==> config.mk <==
export PLATFORM = asap7
export DESIGN_NAME = display
export DESIGN_NICKNAME = d
export VERILOG_FILES = /design/src/rtl/display.sv
export SDC_FILE = /design/constraint.sdc
export NUM_CORES = 1
export LEC_CHECK = 0
export ABC_AREA = 1
export BUFFER_PORTS_ARGS = -buffer_cell BUFx2_ASAP7_75t_R
export CELL_PAD_IN_SITES_DETAIL_PLACEMENT = 0
export CELL_PAD_IN_SITES_GLOBAL_PLACEMENT = 1
export CORE_ASPECT_RATIO = 1.75
export CORE_MARGIN = 1.5
export CORE_UTILIZATION = 40
export CORNER = WC
export CTS_CLUSTER_SIZE = 25
export DETAILED_ROUTE_END_ITERATION = 8
export GPL_ROUTABILITY_DRIVEN = 0
export GPL_TIMING_DRIVEN = 0
export PLACE_DENSITY_LB_ADDON = 0.1
export SYNTH_ARGS = -nofsm -noshare
export SYNTH_HDL_FRONTEND = slang
export SYNTH_SLANG_ARGS = --single-unit
==> constraint.sdc <==
# times in ps, capacitances in fF
create_clock -name clk -period 990 [get_ports clk]
set_input_delay 49.5 -clock clk [delete_from_list [all_inputs] [get_ports clk]]
set_output_delay 49.5 -clock clk [all_outputs]
set_load 10 [all_outputs]
==> src/rtl/display.sv <==
// Two-digit seven-segment display driver with normal, error, busy and off modes.
// Segment order {g,f,e,d,c,b,a}, active-high; both digits registered with one cycle latency.
module display (
  input  logic        clk,
  input  logic        rst,
  input  logic [1:0]  redlight,
  input  logic [10:0] number,
  output logic [6:0]  seg1,
  output logic [6:0]  seg2
);

  localparam logic [6:0] GLYPH_E     = 7'h79;
  localparam logic [6:0] GLYPH_DASH  = 7'h40;
  localparam logic [6:0] GLYPH_BLANK = 7'h00;

  localparam logic [1:0] MODE_NORMAL = 2'b00;
  localparam logic [1:0] MODE_ERROR  = 2'b01;
  localparam logic [1:0] MODE_BUSY   = 2'b10;
  localparam logic [1:0] MODE_OFF    = 2'b11;

  // Decimal digit to segment pattern; out-of-range codes fall back to blank.
  function automatic logic [6:0] digit_glyph(input logic [3:0] digit);
    logic [6:0] pattern;
    case (digit)
      4'd0:    pattern = 7'h3F;
      4'd1:    pattern = 7'h06;
      4'd2:    pattern = 7'h5B;
      4'd3:    pattern = 7'h4F;
      4'd4:    pattern = 7'h66;
      4'd5:    pattern = 7'h6D;
      4'd6:    pattern = 7'h7D;
      4'd7:    pattern = 7'h07;
      4'd8:    pattern = 7'h7F;
      4'd9:    pattern = 7'h6F;
      default: pattern = 7'h00;
    endcase
    return pattern;
  endfunction

  logic [3:0] w_units;
  logic [3:0] w_tens;
  logic [6:0] w_seg1_next;
  logic [6:0] w_seg2_next;
  logic [6:0] r_seg1;
  logic [6:0] r_seg2;

  // Both results are below 10, so narrowing to 4 bits loses nothing.
  assign w_units = 4'(number % 11'd10);
  assign w_tens  = 4'((number / 11'd10) % 11'd10);

  // Next-state glyph selection for both digits.
  always_comb begin
    w_seg1_next = GLYPH_BLANK;
    w_seg2_next = GLYPH_BLANK;
    case (redlight)
      MODE_NORMAL: begin
        if (number >= 11'd100) begin
          w_seg1_next = GLYPH_DASH;
          w_seg2_next = GLYPH_DASH;
        end else if (number < 11'd10) begin
          w_seg1_next = GLYPH_BLANK;
          w_seg2_next = digit_glyph(w_units);
        end else begin
          w_seg1_next = digit_glyph(w_tens);
          w_seg2_next = digit_glyph(w_units);
        end
      end
      MODE_ERROR: begin
        w_seg1_next = GLYPH_E;
        w_seg2_next = digit_glyph(w_units);
      end
      MODE_BUSY: begin
        w_seg1_next = GLYPH_DASH;
        w_seg2_next = GLYPH_DASH;
      end
      MODE_OFF: begin
        w_seg1_next = GLYPH_BLANK;
        w_seg2_next = GLYPH_BLANK;
      end
      default: begin
        w_seg1_next = GLYPH_BLANK;
        w_seg2_next = GLYPH_BLANK;
      end
    endcase
  end

  // Output registers; reset blanks the display ahead of any mode.
  always_ff @(posedge clk) begin
    if (rst) begin
      r_seg1 <= GLYPH_BLANK;
      r_seg2 <= GLYPH_BLANK;
    end else begin
      r_seg1 <= w_seg1_next;
      r_seg2 <= w_seg2_next;
    end
  end

  assign seg1 = r_seg1;
  assign seg2 = r_seg2;

endmodule

==> asap7_excerpts/config.mk <==
# Some lines of asap7/config.mk
# A value set with ?= is a default, which the design's own settings replace.
export DONT_USE_CELLS          = *x1p*_ASAP7* *xp*_ASAP7*
export DONT_USE_CELLS          += SDF* ICG*
export MIN_ROUTING_LAYER       ?= M2
export MIN_CLK_ROUTING_LAYER   ?= M4
export MAX_ROUTING_LAYER       ?= M7
==> asap7_excerpts/tech.lef <==
# Some lines of asap7/lef/asap7_tech_1x_201209.lef
LAYER M1
  TYPE ROUTING ;
  DIRECTION VERTICAL ;
  PITCH 0.036 ;
  WIDTH 0.018 ;
END M1
LAYER M2
  TYPE ROUTING ;
  DIRECTION HORIZONTAL ;
  WIDTH 0.018 ;
  PITCH 0.045 0.036 ;
END M2
LAYER M3
  TYPE ROUTING ;
  DIRECTION VERTICAL ;
  PITCH 0.036 ;
  WIDTH 0.018 ;
END M3
LAYER M4
  TYPE ROUTING ;
  DIRECTION HORIZONTAL ;
  PITCH 0.048 ;
  WIDTH 0.024 ;
END M4
LAYER M5
  TYPE ROUTING ;
  DIRECTION VERTICAL ;
  PITCH 0.048 ;
  WIDTH 0.024 ;
END M5
LAYER M6
  TYPE ROUTING ;
  DIRECTION HORIZONTAL ;
  PITCH 0.064 ;
  WIDTH 0.032 ;
END M6
LAYER M7
  TYPE ROUTING ;
  DIRECTION VERTICAL ;
  PITCH 0.064 ;
  WIDTH 0.032 ;
  TYPE ROUTING ;
  DIRECTION VERTICAL ;
END M7
# Some lines of asap7/lef/asap7sc7p5t_28_R_1x_220121a.lef
SITE asap7sc7p5t
  CLASS CORE ;
  SIZE 0.054 BY 0.270 ;
END asap7sc7p5t
==> asap7_excerpts/setRC.tcl <==
# Some lines of asap7/setRC.tcl
# kohm/um and fF/um, for estimates until the routed wires are extracted.
set_layer_rc -layer M2 -resistance 4.62311E-02 -capacitance 1.84542E-01
set_layer_rc -layer M3 -resistance 3.63251E-02 -capacitance 1.53955E-01
set_layer_rc -layer M4 -resistance 2.03083E-02 -capacitance 1.89434E-01
set_layer_rc -layer M5 -resistance 1.93005E-02 -capacitance 1.71593E-01
set_layer_rc -layer M6 -resistance 1.18619E-02 -capacitance 1.76146E-01
set_layer_rc -layer M7 -resistance 1.25311E-02 -capacitance 1.47030E-01
set_wire_rc -signal -resistance 3.23151E-02 -capacitance 1.73323E-01
set_wire_rc -clock -resistance 5.13971E-02 -capacitance 1.44549E-01
==> asap7_excerpts/cells.lib <==
/* Excerpt of the cell library that the flow read, with its values unchanged. It holds, for a
   selection of cell families, the type with the most instances after synthesis (run 1). Some cells
   of the worst setup path after layout (run 1) are included. Delay tables are given for some arcs
   of that path. Of an arc's conditions, only those that set its delay on the path are kept. All
   files have the units and conditions of the first. Everything else is left out. */
/* asap7/lib/NLDM/asap7sc7p5t_INVBUF_RVT_SS_nldm_220122.lib.gz */
library (asap7sc7p5t_INVBUF_RVT_SS_nldm_211120) {
  delay_model : table_lookup;
  capacitive_load_unit (1,ff);
  leakage_power_unit : "1pW";
  time_unit : "1ps";
  voltage_unit : "1V";
  nom_temperature : 100;
  nom_voltage : 0.63;
  operating_conditions (PVT_0P63V_100C) {
    process : 1;
    temperature : 100;
    voltage : 0.63;
  }
  lu_table_template (delay_template_7x7_x1) {
    variable_1 : input_net_transition;
    variable_2 : total_output_net_capacitance;
  }
  cell (INVx1_ASAP7_75t_R) {
    area : 0.04374;
    leakage_power () {
      value : 707.158;
    }
    pin (Y) {
      direction : output;
      function : "!A";
      timing () {
        related_pin : "A";
        timing_sense : negative_unate;
        timing_type : combinational;
        cell_rise (delay_template_7x7_x1) {
          index_1 ("5, 10, 20, 40, 80, 160, 320");
          index_2 ("0.72, 1.44, 2.88, 5.76, 11.52, 23.04, 46.08");
          values ( \
            "9.93603, 14.6233, 23.8787, 42.3144, 79.1168, 152.711, 299.817", \
            "11.7055, 16.4251, 25.6911, 44.1006, 80.8881, 154.471, 301.598", \
            "15.21, 20.0288, 29.3156, 47.7034, 84.4857, 158.116, 305.027", \
            "20.1677, 26.8262, 36.9058, 55.3468, 92.0173, 165.379, 312.396", \
            "26.7299, 36.0015, 49.924, 70.5385, 107.323, 180.453, 327.172", \
            "35.0102, 47.861, 67.3146, 96.2208, 137.845, 211.234, 357.597", \
            "45.5214, 63.2034, 89.6068, 130.32, 188.379, 272.288, 419.513" \
          );
        }
      }
    }
    pin (A) {
      direction : input;
      capacitance : 0.578766;
    }
  }
}
/* asap7/lib/NLDM/asap7sc7p5t_OA_RVT_SS_nldm_211120.lib.gz */
library (asap7sc7p5t_OA_RVT_SS_nldm_211120) {
  lu_table_template (delay_template_7x7_x1) {
    variable_1 : input_net_transition;
    variable_2 : total_output_net_capacitance;
  }
  cell (OAI21x1_ASAP7_75t_R) {
    area : 0.11664;
    leakage_power () {
      value : 1909.21;
    }
    pin (Y) {
      direction : output;
      function : "(!A1 * !A2) + (!B)";
      timing () {
        related_pin : "B";
        timing_sense : negative_unate;
        timing_type : combinational;
        when : "(!A1 * A2)";
        cell_fall (delay_template_7x7_x1) {
          index_1 ("5, 10, 20, 40, 80, 160, 320");
          index_2 ("0.72, 1.44, 2.88, 5.76, 11.52, 23.04, 46.08");
          values ( \
            "11.4153, 14.6976, 21.1678, 33.7366, 58.9104, 109.034, 209.31", \
            "12.956, 16.2643, 22.6897, 35.372, 60.4675, 110.628, 210.918", \
            "16.2831, 19.6217, 26.0018, 38.6751, 63.8983, 114.026, 214.193", \
            "21.2404, 25.5968, 32.918, 45.6785, 70.674, 120.624, 220.797", \
            "27.8851, 33.9448, 43.7124, 59.3138, 84.8061, 134.846, 234.697", \
            "37.1255, 45.199, 58.4517, 79.5789, 112.051, 162.29, 262.003", \
            "50.0386, 60.8046, 78.3693, 106.97, 150.131, 216.462, 319.775" \
          );
        }
      }
    }
    pin (A1) {
      direction : input;
      capacitance : 1.02824;
    }
    pin (A2) {
      direction : input;
      capacitance : 0.874367;
    }
    pin (B) {
      direction : input;
      capacitance : 1.16756;
    }
  }
}
/* asap7/lib/NLDM/asap7sc7p5t_SIMPLE_RVT_SS_nldm_211120.lib.gz */
library (asap7sc7p5t_SIMPLE_RVT_SS_nldm_211120) {
  lu_table_template (delay_template_7x7_x1) {
    variable_1 : input_net_transition;
    variable_2 : total_output_net_capacitance;
  }
  cell (NAND2x1_ASAP7_75t_R) {
    area : 0.08748;
    leakage_power () {
      value : 1019.9;
    }
    pin (Y) {
      direction : output;
      function : "(!A) + (!B)";
    }
    pin (A) {
      direction : input;
      capacitance : 0.924899;
    }
    pin (B) {
      direction : input;
      capacitance : 0.924444;
    }
  }
  cell (NOR2x1_ASAP7_75t_R) {
    area : 0.08748;
    pin (Y) {
      direction : output;
      function : "(!A * !B)";
      timing () {
        related_pin : "B";
        timing_sense : negative_unate;
        timing_type : combinational;
        cell_fall (delay_template_7x7_x1) {
          index_1 ("5, 10, 20, 40, 80, 160, 320");
          index_2 ("0.72, 1.44, 2.88, 5.76, 11.52, 23.04, 46.08");
          values ( \
            "10.1934, 13.9223, 20.9734, 34.9962, 62.8774, 118.555, 229.875", \
            "11.8605, 15.5936, 22.746, 36.7519, 64.6009, 120.45, 231.687", \
            "15.4593, 19.281, 26.4083, 40.5106, 68.3756, 124.102, 235.211", \
            "20.5977, 25.8017, 33.9297, 48.0459, 75.9674, 131.651, 242.712", \
            "27.8939, 35.2207, 46.3748, 63.4005, 91.3216, 146.939, 257.706", \
            "38.4387, 48.4326, 64.1508, 87.6635, 122.453, 178.686, 287.481", \
            "53.7454, 67.3051, 89.0294, 120.683, 169.392, 239.551, 352.34" \
          );
        }
      }
    }
    pin (A) {
      direction : input;
      capacitance : 0.940205;
    }
    pin (B) {
      direction : input;
      capacitance : 0.955654;
    }
  }
}
## Word level (Yosys, flattened, before mapping)

Memory sizes are Yosys's and may differ from the RTL's.
Cells that the tools add are included.

| cells by class | value |
|---|---|
| div/mod/pow operators | 3 |
| reduce and logical (&&, ||, !) cells | 1 |
| magnitude comparators | 2 |
| mux-type cells | 6 |
| equal/unequal tests | 3 |

Operator list:

| operator | count |
|---|---|
| $pmux 7 s4 | 2 |
| $mux 7 | 4 |
| $mod 11x4->11 const B | 2 |
| $div 11x4->11 const B | 1 |
| $ge 11x7->1 const B | 1 |
| $lt 11x4->1 const B | 1 |
| $eq 2x2->1 const B | 2 |
| $eq 2x1->1 const B | 1 |
| $logic_not 2->1 | 1 |

| word-level totals | value |
|---|---|
| flip-flop bits (word level) | 14 |
| input bits | 15 |
| memories | 4 |
| ROM bits | 448 |

Memory list:

| memory | depth | bits a word | read ports | clocked after memory_dff | wr ports | RTL line | RTL |
|---|---|---|---|---|---|---|---|
| (name not given) | 16 | 7 | 1 | 0 | 0 | 24 | `case (digit)` |
| (name not given) | 16 | 7 | 1 | 0 | 0 | 24 |  |
| (name not given) | 16 | 7 | 1 | 0 | 0 | 24 |  |
| (name not given) | 16 | 7 | 1 | 0 | 0 | 24 |  |

## Longest topological paths before layout

Gate-level depths: netlist (run 1).
An unclocked memory read counts as a cell.

| logic depth | value |
|---|---|
| depth after elaboration | 6 |
| depth in mapped cells | 30 |

## Worst setup path before layout (run 1)

No wires, ideal clock.

| path | value |
|---|---|
| path kind | input -> register |
| from | input port number[8] |
| to | register r_seg2[1] (netlist: seg2[1]) |
| required time | 960.8 ps |
| setup slack | 26.3 ps |
| arrival | 934.6 ps |
| stages | 26 |
| setup time | 29.2 ps |
| path through | BUFx6f > NOR2x2 > AND2x4 > INVx2 > AOI21x1 > NOR2x1 > XOR2x2 > INVx1 > NOR2x1 > NOR2x2 > OAI21x1 > AOI21x1 > NOR3x1 > OAI21x1 > NOR2x1 > NOR3x1 > OAI21x1 > NAND2x1 > OAI21x1 > INVx1 > AO21x1 > NOR2x2 > XOR2x2 > OAI21x1 > AO21x1 > AND3x2 |

| between the ends | value |
|---|---|
| cells in the longest elaborated chain, start to end | 5 |

RTL lines:

| item | RTL line | RTL |
|---|---|---|
| start: declaration | 7 | `input logic [10:0] number,` |
| $mod 11x4->11 | 48 | `assign w_units = 4'(number % 11'd10);` |
| $mem_v2 16x7 | -- |  |
| $mux 7 | 60 | `end else if (number < 11'd10) begin` |
| $mux 7 | 57 | `if (number >= 11'd100) begin` |
| $pmux 7 s4 * | 55 | `case (redlight)` |
| end signal: assignment | 94 | `r_seg2 <= w_seg2_next;` |
| end: declaration | 45 | `logic [6:0] r_seg2;` |

Mark *: on every way between the ends. The rest lies on a longest branch, timed or not.
A chain may end at the register's enable or synchronous reset.

## Worst setup path after layout (run 1)

| path | value |
|---|---|
| from | input port number[9] |
| to | register r_seg2[1] (netlist: seg2[1]) |

The elaborated chain is that of the path after synthesis.

## The excerpt's cells in the synthesized netlist (run 1)

Cells by type:

| library cell | count | area (um2) |
|---|---|---|
| INVx1 | 58 | 2.537 |
| NAND2x1 | 44 | 3.849 |
| OAI21x1 | 33 | 3.849 |
| NOR2x1 | 29 | 2.537 |
| types not in the excerpt (24) | 127 | 17.146 |
| all cells | 291 | 29.918 |

## Cell delays on the worst setup path of the routed design (run 1)

With extracted wires. A load is pins plus wire; the timer also models wire resistance, so a delay can differ from the table's value at that load.

| launch | value |
|---|---|
| path kind | input -> register |
| arrival at the input port | 49.5 ps |

Arc by arc:

| library cell | timing arc | transitions | input wire delay (ps) | slew at the input (ps) | fanout | load (fF) | cell delay (ps) | arrival at the output (ps) |
|---|---|---|---|---|---|---|---|---|
| BUFx2 | A to Y | rise to rise | 0.0 | 0.1 | 4 | 4.77 | 33.9 | 83.4 |
| INVx1 | A to Y | rise to fall | 0.4 | 41.2 | 1 | 1.10 | 21.1 | 105.0 |
| AOI21x1 | B to Y | fall to rise | 0.1 | 21.6 | 3 | 2.51 | 31.5 | 136.6 |
| NAND2x1 | B to Y | rise to fall | 0.1 | 47.0 | 3 | 2.48 | 29.9 | 166.6 |
| AOI21x1 | A2 to Y | fall to rise | 0.2 | 35.4 | 3 | 3.42 | 39.8 | 206.5 |
| NOR2x1 | B to Y | rise to fall | 0.3 | 61.2 | 3 | 2.61 | 38.6 | 245.4 |
| XOR2x2 | A to Y | fall to fall | 0.2 | 47.3 | 2 | 1.56 | 52.9 | 298.5 |
| INVx1 | A to Y | fall to rise | 0.1 | 20.1 | 1 | 1.02 | 17.2 | 315.8 |
| NOR2x1 | B to Y | rise to fall | 0.1 | 20.6 | 1 | 1.96 | 22.0 | 337.9 |
| NOR2x2 | B to Y | fall to rise | 0.1 | 41.4 | 3 | 3.50 | 29.4 | 367.4 |
| OAI21x1 | B to Y | rise to fall | 0.5 | 38.3 | 3 | 4.45 | 39.1 | 407.0 |
| AOI21x1 | A2 to Y | fall to rise | 0.4 | 54.9 | 2 | 2.50 | 38.2 | 445.6 |
| [... 2 more ...] | -- | -- | -- | -- | -- | -- | -- | -- |
| NOR2x1 | B to Y | rise to fall | 0.3 | 58.0 | 1 | 1.26 | 28.5 | 558.7 |
| NOR3x1 | A to Y | fall to rise | 0.1 | 35.8 | 2 | 2.08 | 30.7 | 589.5 |
| OAI21x1 | A2 to Y | rise to fall | 0.3 | 44.7 | 5 | 4.09 | 36.0 | 625.8 |
| BUFx3 | A to Y | fall to fall | 0.7 | 53.4 | 1 | 0.97 | 39.4 | 665.9 |
| OAI21x1 | A2 to Y | fall to rise | 0.1 | 12.5 | 2 | 1.83 | 24.0 | 690.0 |
| OAI21x1 | A2 to Y | rise to fall | 0.3 | 40.9 | 4 | 2.79 | 29.4 | 719.7 |
| BUFx3 | A to Y | fall to fall | 0.1 | 39.5 | 2 | 1.84 | 37.7 | 757.5 |
| XOR2x2 | A to Y | fall to rise | 0.4 | 14.5 | 3 | 2.78 | 56.1 | 814.0 |
| XNOR2x2 | A to Y | rise to fall | 0.2 | 29.3 | 4 | 4.13 | 68.1 | 882.4 |
| OAI21x1 | B to Y | fall to rise | 0.3 | 33.3 | 3 | 2.42 | 23.6 | 906.3 |
| AO21x1 | B to Y | rise to rise | 0.1 | 50.5 | 2 | 1.62 | 38.9 | 945.4 |
| AND3x2 | A to Y | rise to rise | 0.1 | 30.7 | 1 | 0.58 | 42.8 | 988.2 |

| end of the path | value |
|---|---|
| arrival | 988.3 ps |
| required time | 1040.5 ps |
| setup slack | 52.3 ps |

==> reports/qor.txt, run 1 <==
Status: finished, final reports clean
Initial Utilization: 0.417
Flops & latches, synth: 14
Post-Syn Nets: 306
Root buf cell: BUFx4
Fmax: 1070 MHz
Critical Path End Type: register
First-pass iteration count of the detailed router: 2
Top cells by area, synth: DFFHQNx1 14%, NAND2x1 13%, OAI21x1 13%
Core Footprint: 71.7 um2
Simple-Gate Fraction of Synth Area: 0.363
Clock-pin slew on the worst setup and hold paths: 25 ps
Starting DRT DRC Count: 13
Post-synthesis cell type count: 28
Syn-to-layout area delta: 17.9%
Die Footprint: 138 um2
First-pass GRT wire length: 890 um
CTS tree: built
Power per Cell Area: 3640 nW/um2
Largest family of logic cells by synthesized area: simple AND/OR/NAND/NOR gates
Critical path launch point type: input port
I/O Buffers: 23
Non-filler cells in the finished layout: 410
Hold WC Path Type: in -> reg
Hold Fails Final Rpt: 0
Gr ovfl total: 0
Gr usage total: 0.0480
Vias in the first global route: 2248
WL final: 505 um
Largest net degree at the start of global routing: 9
WL M3: 309 um
Post-synthesis sequential area ratio: 0.136
Synth top area share: 0.136
Hold Path End: seg1[6]
Rel. slew slack: 0.707
Register area: 4.08 um2
Final nets: 345
RSZ-0062 raised after global routing: no
Worst slew pin tran: 93.8 ps
Share of cells above drive strength 1: 0.268
Multi-input gate area: 22.6 um2
Commonest cells after routing, fill and taps aside: 57 x INVx1, 42 x NAND2x1, 35 x BUFx2
Syn Std Cell Area: 29.9 um2
Overall Power: 128 uW
Drt via density: 5.28
Maximum root-to-sink buffer count: 2
Worst Min Path Start: rst
I/O pin cnt: 29
Cells after DPL: 396
Max-slew violation count: 0
Wire per inst: 1.23 um
Worst endpoint required time: 1041 ps
Routed Antenna Nets: 0
Die W: 9.54 um
Row cnt: 41
Filler cells: 469
Final min period: 938 ps
Leakage: 0.343 uW
ANT cells: 0
Period utilisation layout: 0.947
Die Y-Extent: 14.4 um
Final setup violation count: 0
Post-synthesis adder-cell area fraction: 0
HPWL Detailed: 475 um
Post-synthesis compound-gate area fraction: 0.338
Commonest non-fill, non-tap cell in the layout: INVx1
Inserted Clock Buffers: 3
Clk sinks: 14
Synth warn: 1
WL M2: 158 um
Post-synth top area cell: DFFHQNx1
Worst vdd ir: 0.771 mV
CP Class: in -> reg
Worst Path Arrival: 988 ps
M4 WL post-DR: 18 um
Hold-critical path depth: 3
Max-cap check violation count: 0
Syn_area_per_cell: 0.103 um2
Syn Inst Count: 291
Residual DRC count: 0
WHS: 19.1 ps
Vias: 2164
XOR/XNOR Fraction of Synth Area: 0.0487
Crit-path max FO: 5
CTS H-tree lvls: 1
-- state kept, by name, summed over array words and instances, names as in the netlist --
name,flops
seg1,7
seg2,7
-- routing by layer --
layer,global-route usage,up-vias,share of wire
M3,0.123,40,0.61
M2,0.0791,1118,0.31
M7,0,-,0
M4,0.00752,13,0.036
M1,-,993,-
M5,0.0172,0,0.036
M6,0,0,0
-- how the worst max path moves through the flow --
stage,from,end,slack (ps),cells after the start
2_1_floorplan,number[8],seg2[1],26,26
3_3_place_gp,number[7],seg2[1],-80,26
3_5_place_dp,number[7],seg1[3],-86,28
4_1_cts,number[7],seg1[3],7,27
5_1_grt,number[9],seg2[1],1,25
6_report,number[9],seg2[1],52,26
-- cells in the mapped netlist --
| library cell | number |
|---|---|
| AND3x1 | 8 |
| AOI211x1 | 8 |
| AND2x2 | 12 |
| XNOR2x2 | 1 |
| NAND2x1 | 44 |
| AO32x1 | 1 |
| NOR2x1 | 29 |
| INVx2 | 6 |
| AND2x4 | 1 |
| OAI21x1 | 33 |
| AND3x2 | 1 |
| XOR2x1 | 1 |
| NAND3x1 | 4 |
| AOI21x1 | 27 |
| OR2x2 | 1 |
| OA21x2 | 8 |
| NAND3x2 | 1 |
| AND4x1 | 1 |
| BUFx6f | 1 |
| AO21x1 | 9 |
| NOR3x1 | 4 |
| BUFx2 | 4 |
| DFFHQNx1 | 14 |
| INVx1 | 58 |
| OR3x1 | 3 |
| NOR2x2 | 3 |
| XOR2x2 | 7 |
| BUFx3 | 1 |
-- where the power goes --
part | switching, uW | internal (uW) | total, uW | leakage (uW)
Combinational | 65.5 | 38.7 | 104 | 0.301
Sequential | 0.341 | 15.4 | 15.8 | 0.0378
Clock | 3.76 | 4.26 | 8.02 | 0.00495
-- kinds of logic (layout without fill, tap and decap cells) --
| group | after synthesis | after routing |
|---|---|---|
| DFF | 14 | 14 |
| xor gates and xnor gates | 9 | 9 |
| AOI/OAI and AO/OA | 86 | 86 |
| and+or+nand+nor | 112 | 112 |
| buffers and inverters | 70 | 107 |
-- metrics by stage --
step | area [um2] | setup slack [ps] | setup TNS [ps] | utilization
floorplan | 29.9 | 26.3 | 0 | -
global placement | 34.0 | -80.1 | -718 | 0.474
detailed placement | 34.0 | -86.4 | -799 | 0.474
CTS | 34.5 | 6.90 | 0 | 0.481
global route | 35.3 | 1.37 | 0 | 0.492
finish | 35.3 | 52.3 | 0 | 0.492
-- final cells by class --
class / count / area share
clock buffer: 3 / 0.00868
multi-input combinational: 207 / 0.639
sequential: 14 / 0.116
tap: 82 / 0.0678
timing repair buffer: 34 / 0.0715
buffer: 6 / 0.0149
inverter: 64 / 0.0822
-- worst max-delay path, cell delays in order --
cell and delay, ps:
BUFx2 34, INVx1 21, AOI21x1 32, NAND2x1 30, AOI21x1 40, NOR2x1 39, XOR2x2 53, INVx1 17
NOR2x1 22, NOR2x2 29, OAI21x1 39, AOI21x1 38, NOR3x1 41, OAI21x1 43, NOR2x1 28, NOR3x1 31
OAI21x1 36, BUFx3 39, OAI21x1 24, OAI21x1 29, BUFx3 38, XOR2x2 56, XNOR2x2 68, OAI21x1 24
AO21x1 39, AND3x2 43
-- what timing repair did --
item / CTS / global route
setup buffers: 1 / 8
pin swaps: 1 / 1
cloned: 0 / 0
hold endpoints to repair: 3 / 0
hold buffers: 2 / 0
gates resized for setup: 0 / 4
setup endpoints to repair: 3 / 10
Note: power is estimated with default switching activity, not from simulation.
==> run 2, diff against run 1 <==
Settings changed: CORE_UTILIZATION 40 to 41, CTS_BUF_LIST set to BUFx8_ASAP7_75t_R.
==> run 2 against run 1 <==
Net effect:
- worst hold slack worse by 12 ps
- routed wire length up 0.59%
- clock power up 87%
- total power up 6.2%
- critical path depth unchanged
- combinational power about the same
- final area up 1.1%
- worst setup slack worse by 1.4 ps
- die area down 1.8%
- sequential power about the same
- first-iteration DRC count up 31%
- final cell count unchanged
- critical path type unchanged
- highest routed layer unchanged
==> reports/qor.txt, run 2 (same netlist as run 1, synthesis figures left out) <==
Critical path launch point type: input port
Root buf cell: BUFx8
Share of cells above drive strength 1: 0.268
Register area: 4.08 um2
Leakage: 0.353 uW
Clk sinks: 14
CP Launch Point: number[9]
Gr usage total: 0.0489
CP Class: in -> reg
Fmax: 1060 MHz
Clock-pin slew on the worst setup and hold paths: 18 ps
CP top delay family: simple AND/OR/NAND/NOR gates
Rel. slew slack: 0.703
Placed inst area: 34.0 um2
Die Y-Extent: 14.3 um
Worst slew pin tran: 95.0 ps
Maximum root-to-sink buffer count: 2
CP Buf/Inv Count: 4
I/O Buffers: 23
ANT cells: 0
Initial Utilization: 0.421
Inserted Clock Buffers: 3
Hold WC Path Type: in -> reg
Final nets: 344
WL M2: 157 um
Largest stage delay, worst path: 64 ps
Finished Cell Area: 35.7 um2
First-pass iteration count of the detailed router: 3
Status: finished, final reports clean
CTS H-tree lvls: 1
Drt via density: 5.31
M4 WL post-DR: 19 um
Worst vdd ir: 0.775 mV
Core Footprint: 71.1 um2
Filler cells: 466
Die Footprint: 135 um2
Multi-input gate area: 22.6 um2
First-pass GRT wire length: 895 um
Gr ovfl total: 0
Starting DRT DRC Count: 17
WL M3: 310 um
Wire per inst: 1.24 um
Max-slew violation count: 0
Commonest non-fill, non-tap cell in the layout: INVx1
Crit-path slowest cell: XOR2x2
Final min period: 939 ps
Vias: 2179
Largest net degree at the start of global routing: 9
Final setup violation count: 0
Die W: 9.46 um
Routed Antenna Nets: 0
Crit-path max FO: 6
Power per Cell Area: 3820 nW/um2
Total Neg Setup Slack: 0 ps
Syn-to-layout area delta: 19.3%
I/O pin cnt: 29
Worst Path Arrival: 981 ps
CTS tree: built
Hold Fails Final Rpt: 0
Row cnt: 41
Residual DRC count: 0
HPWL Detailed: 470 um
Commonest cells after routing, fill and taps aside: 57 x INVx1, 42 x NAND2x1, 33 x BUFx2, 33 x OAI21x1, 29 x NOR2x1
Overall Power: 136 uW
Critical Path End Type: register
Max-cap check violation count: 0
Worst Min Path Start: rst
WL final: 508 um
Worst endpoint required time: 1032 ps
Period utilisation layout: 0.949
Vias in the first global route: 2242
run 2: changes by cell type in the layout (fill, tap and decap cells not counted):
cell	previous run	this run
BUFx2	35	33
BUFx4	3	0
BUFx6f	1	2
BUFx8	0	4
run 2: per-layer routing:
layer | vias to the layer above | GRT usage | part of all wire
M4 | 14 | 0.00945 | 0.037
M3 | 45 | 0.124 | 0.61
M1 | 993 | - | -
M7 | - | 0 | 0
M2 | 1127 | 0.0788 | 0.31
M5 | 0 | 0.0185 | 0.039
M6 | 0 | 0 | 0
run 2: repair_timing:
action | in CTS | in global routing
setup endpoints to repair | 4 | 10
endpoints found under the hold margin | 0 | 0
pin swaps | 2 | 4
setup buffers | 4 | 6
resized for setup | 0 | 4
hold buffers | 0 | 0
run 2: through the flow:
stage / worst slack (ps) / std cells / util / hold WS, ps
after global routing: -0.717 / 410 / 0.502 / 8.98
after CTS: 17.0 / 404 / 0.492 / 6.79
after floorplan: 26.3 / 291 / - / 40.8
after global placement: -78.2 / 396 / 0.478 / 73.1
after detailed placement: -83.1 / 396 / 0.478 / 73.7
final: 50.9 / 410 / 0.502 / 7.37
run 2: worst paths after layout:
kind | to | slack (ps) | cells past startpoint
setup / recovery | seg2[1] | 51 | 26
hold / removal | seg2[6] | 7 | 2
run 2: cell type report:
type,count,share of cell area
Inverter,64,0.0813
Multi-Input combinational cell,207,0.632
Timing Repair Buffer,33,0.0707
Sequential cell,14,0.114
Clock buffer,4,0.0196
Tap cell,82,0.0670
Buffer,6,0.0147
run 2: where the power goes:
group          total (uW)  internal [uW]  switching (uW)  leakage, uW
Sequential           15.9           15.5           0.338       0.0378
Clock                15.0           10.7            4.29       0.0132
Combinational         106           39.1            66.1        0.302
Total                 136           65.2            70.8        0.353
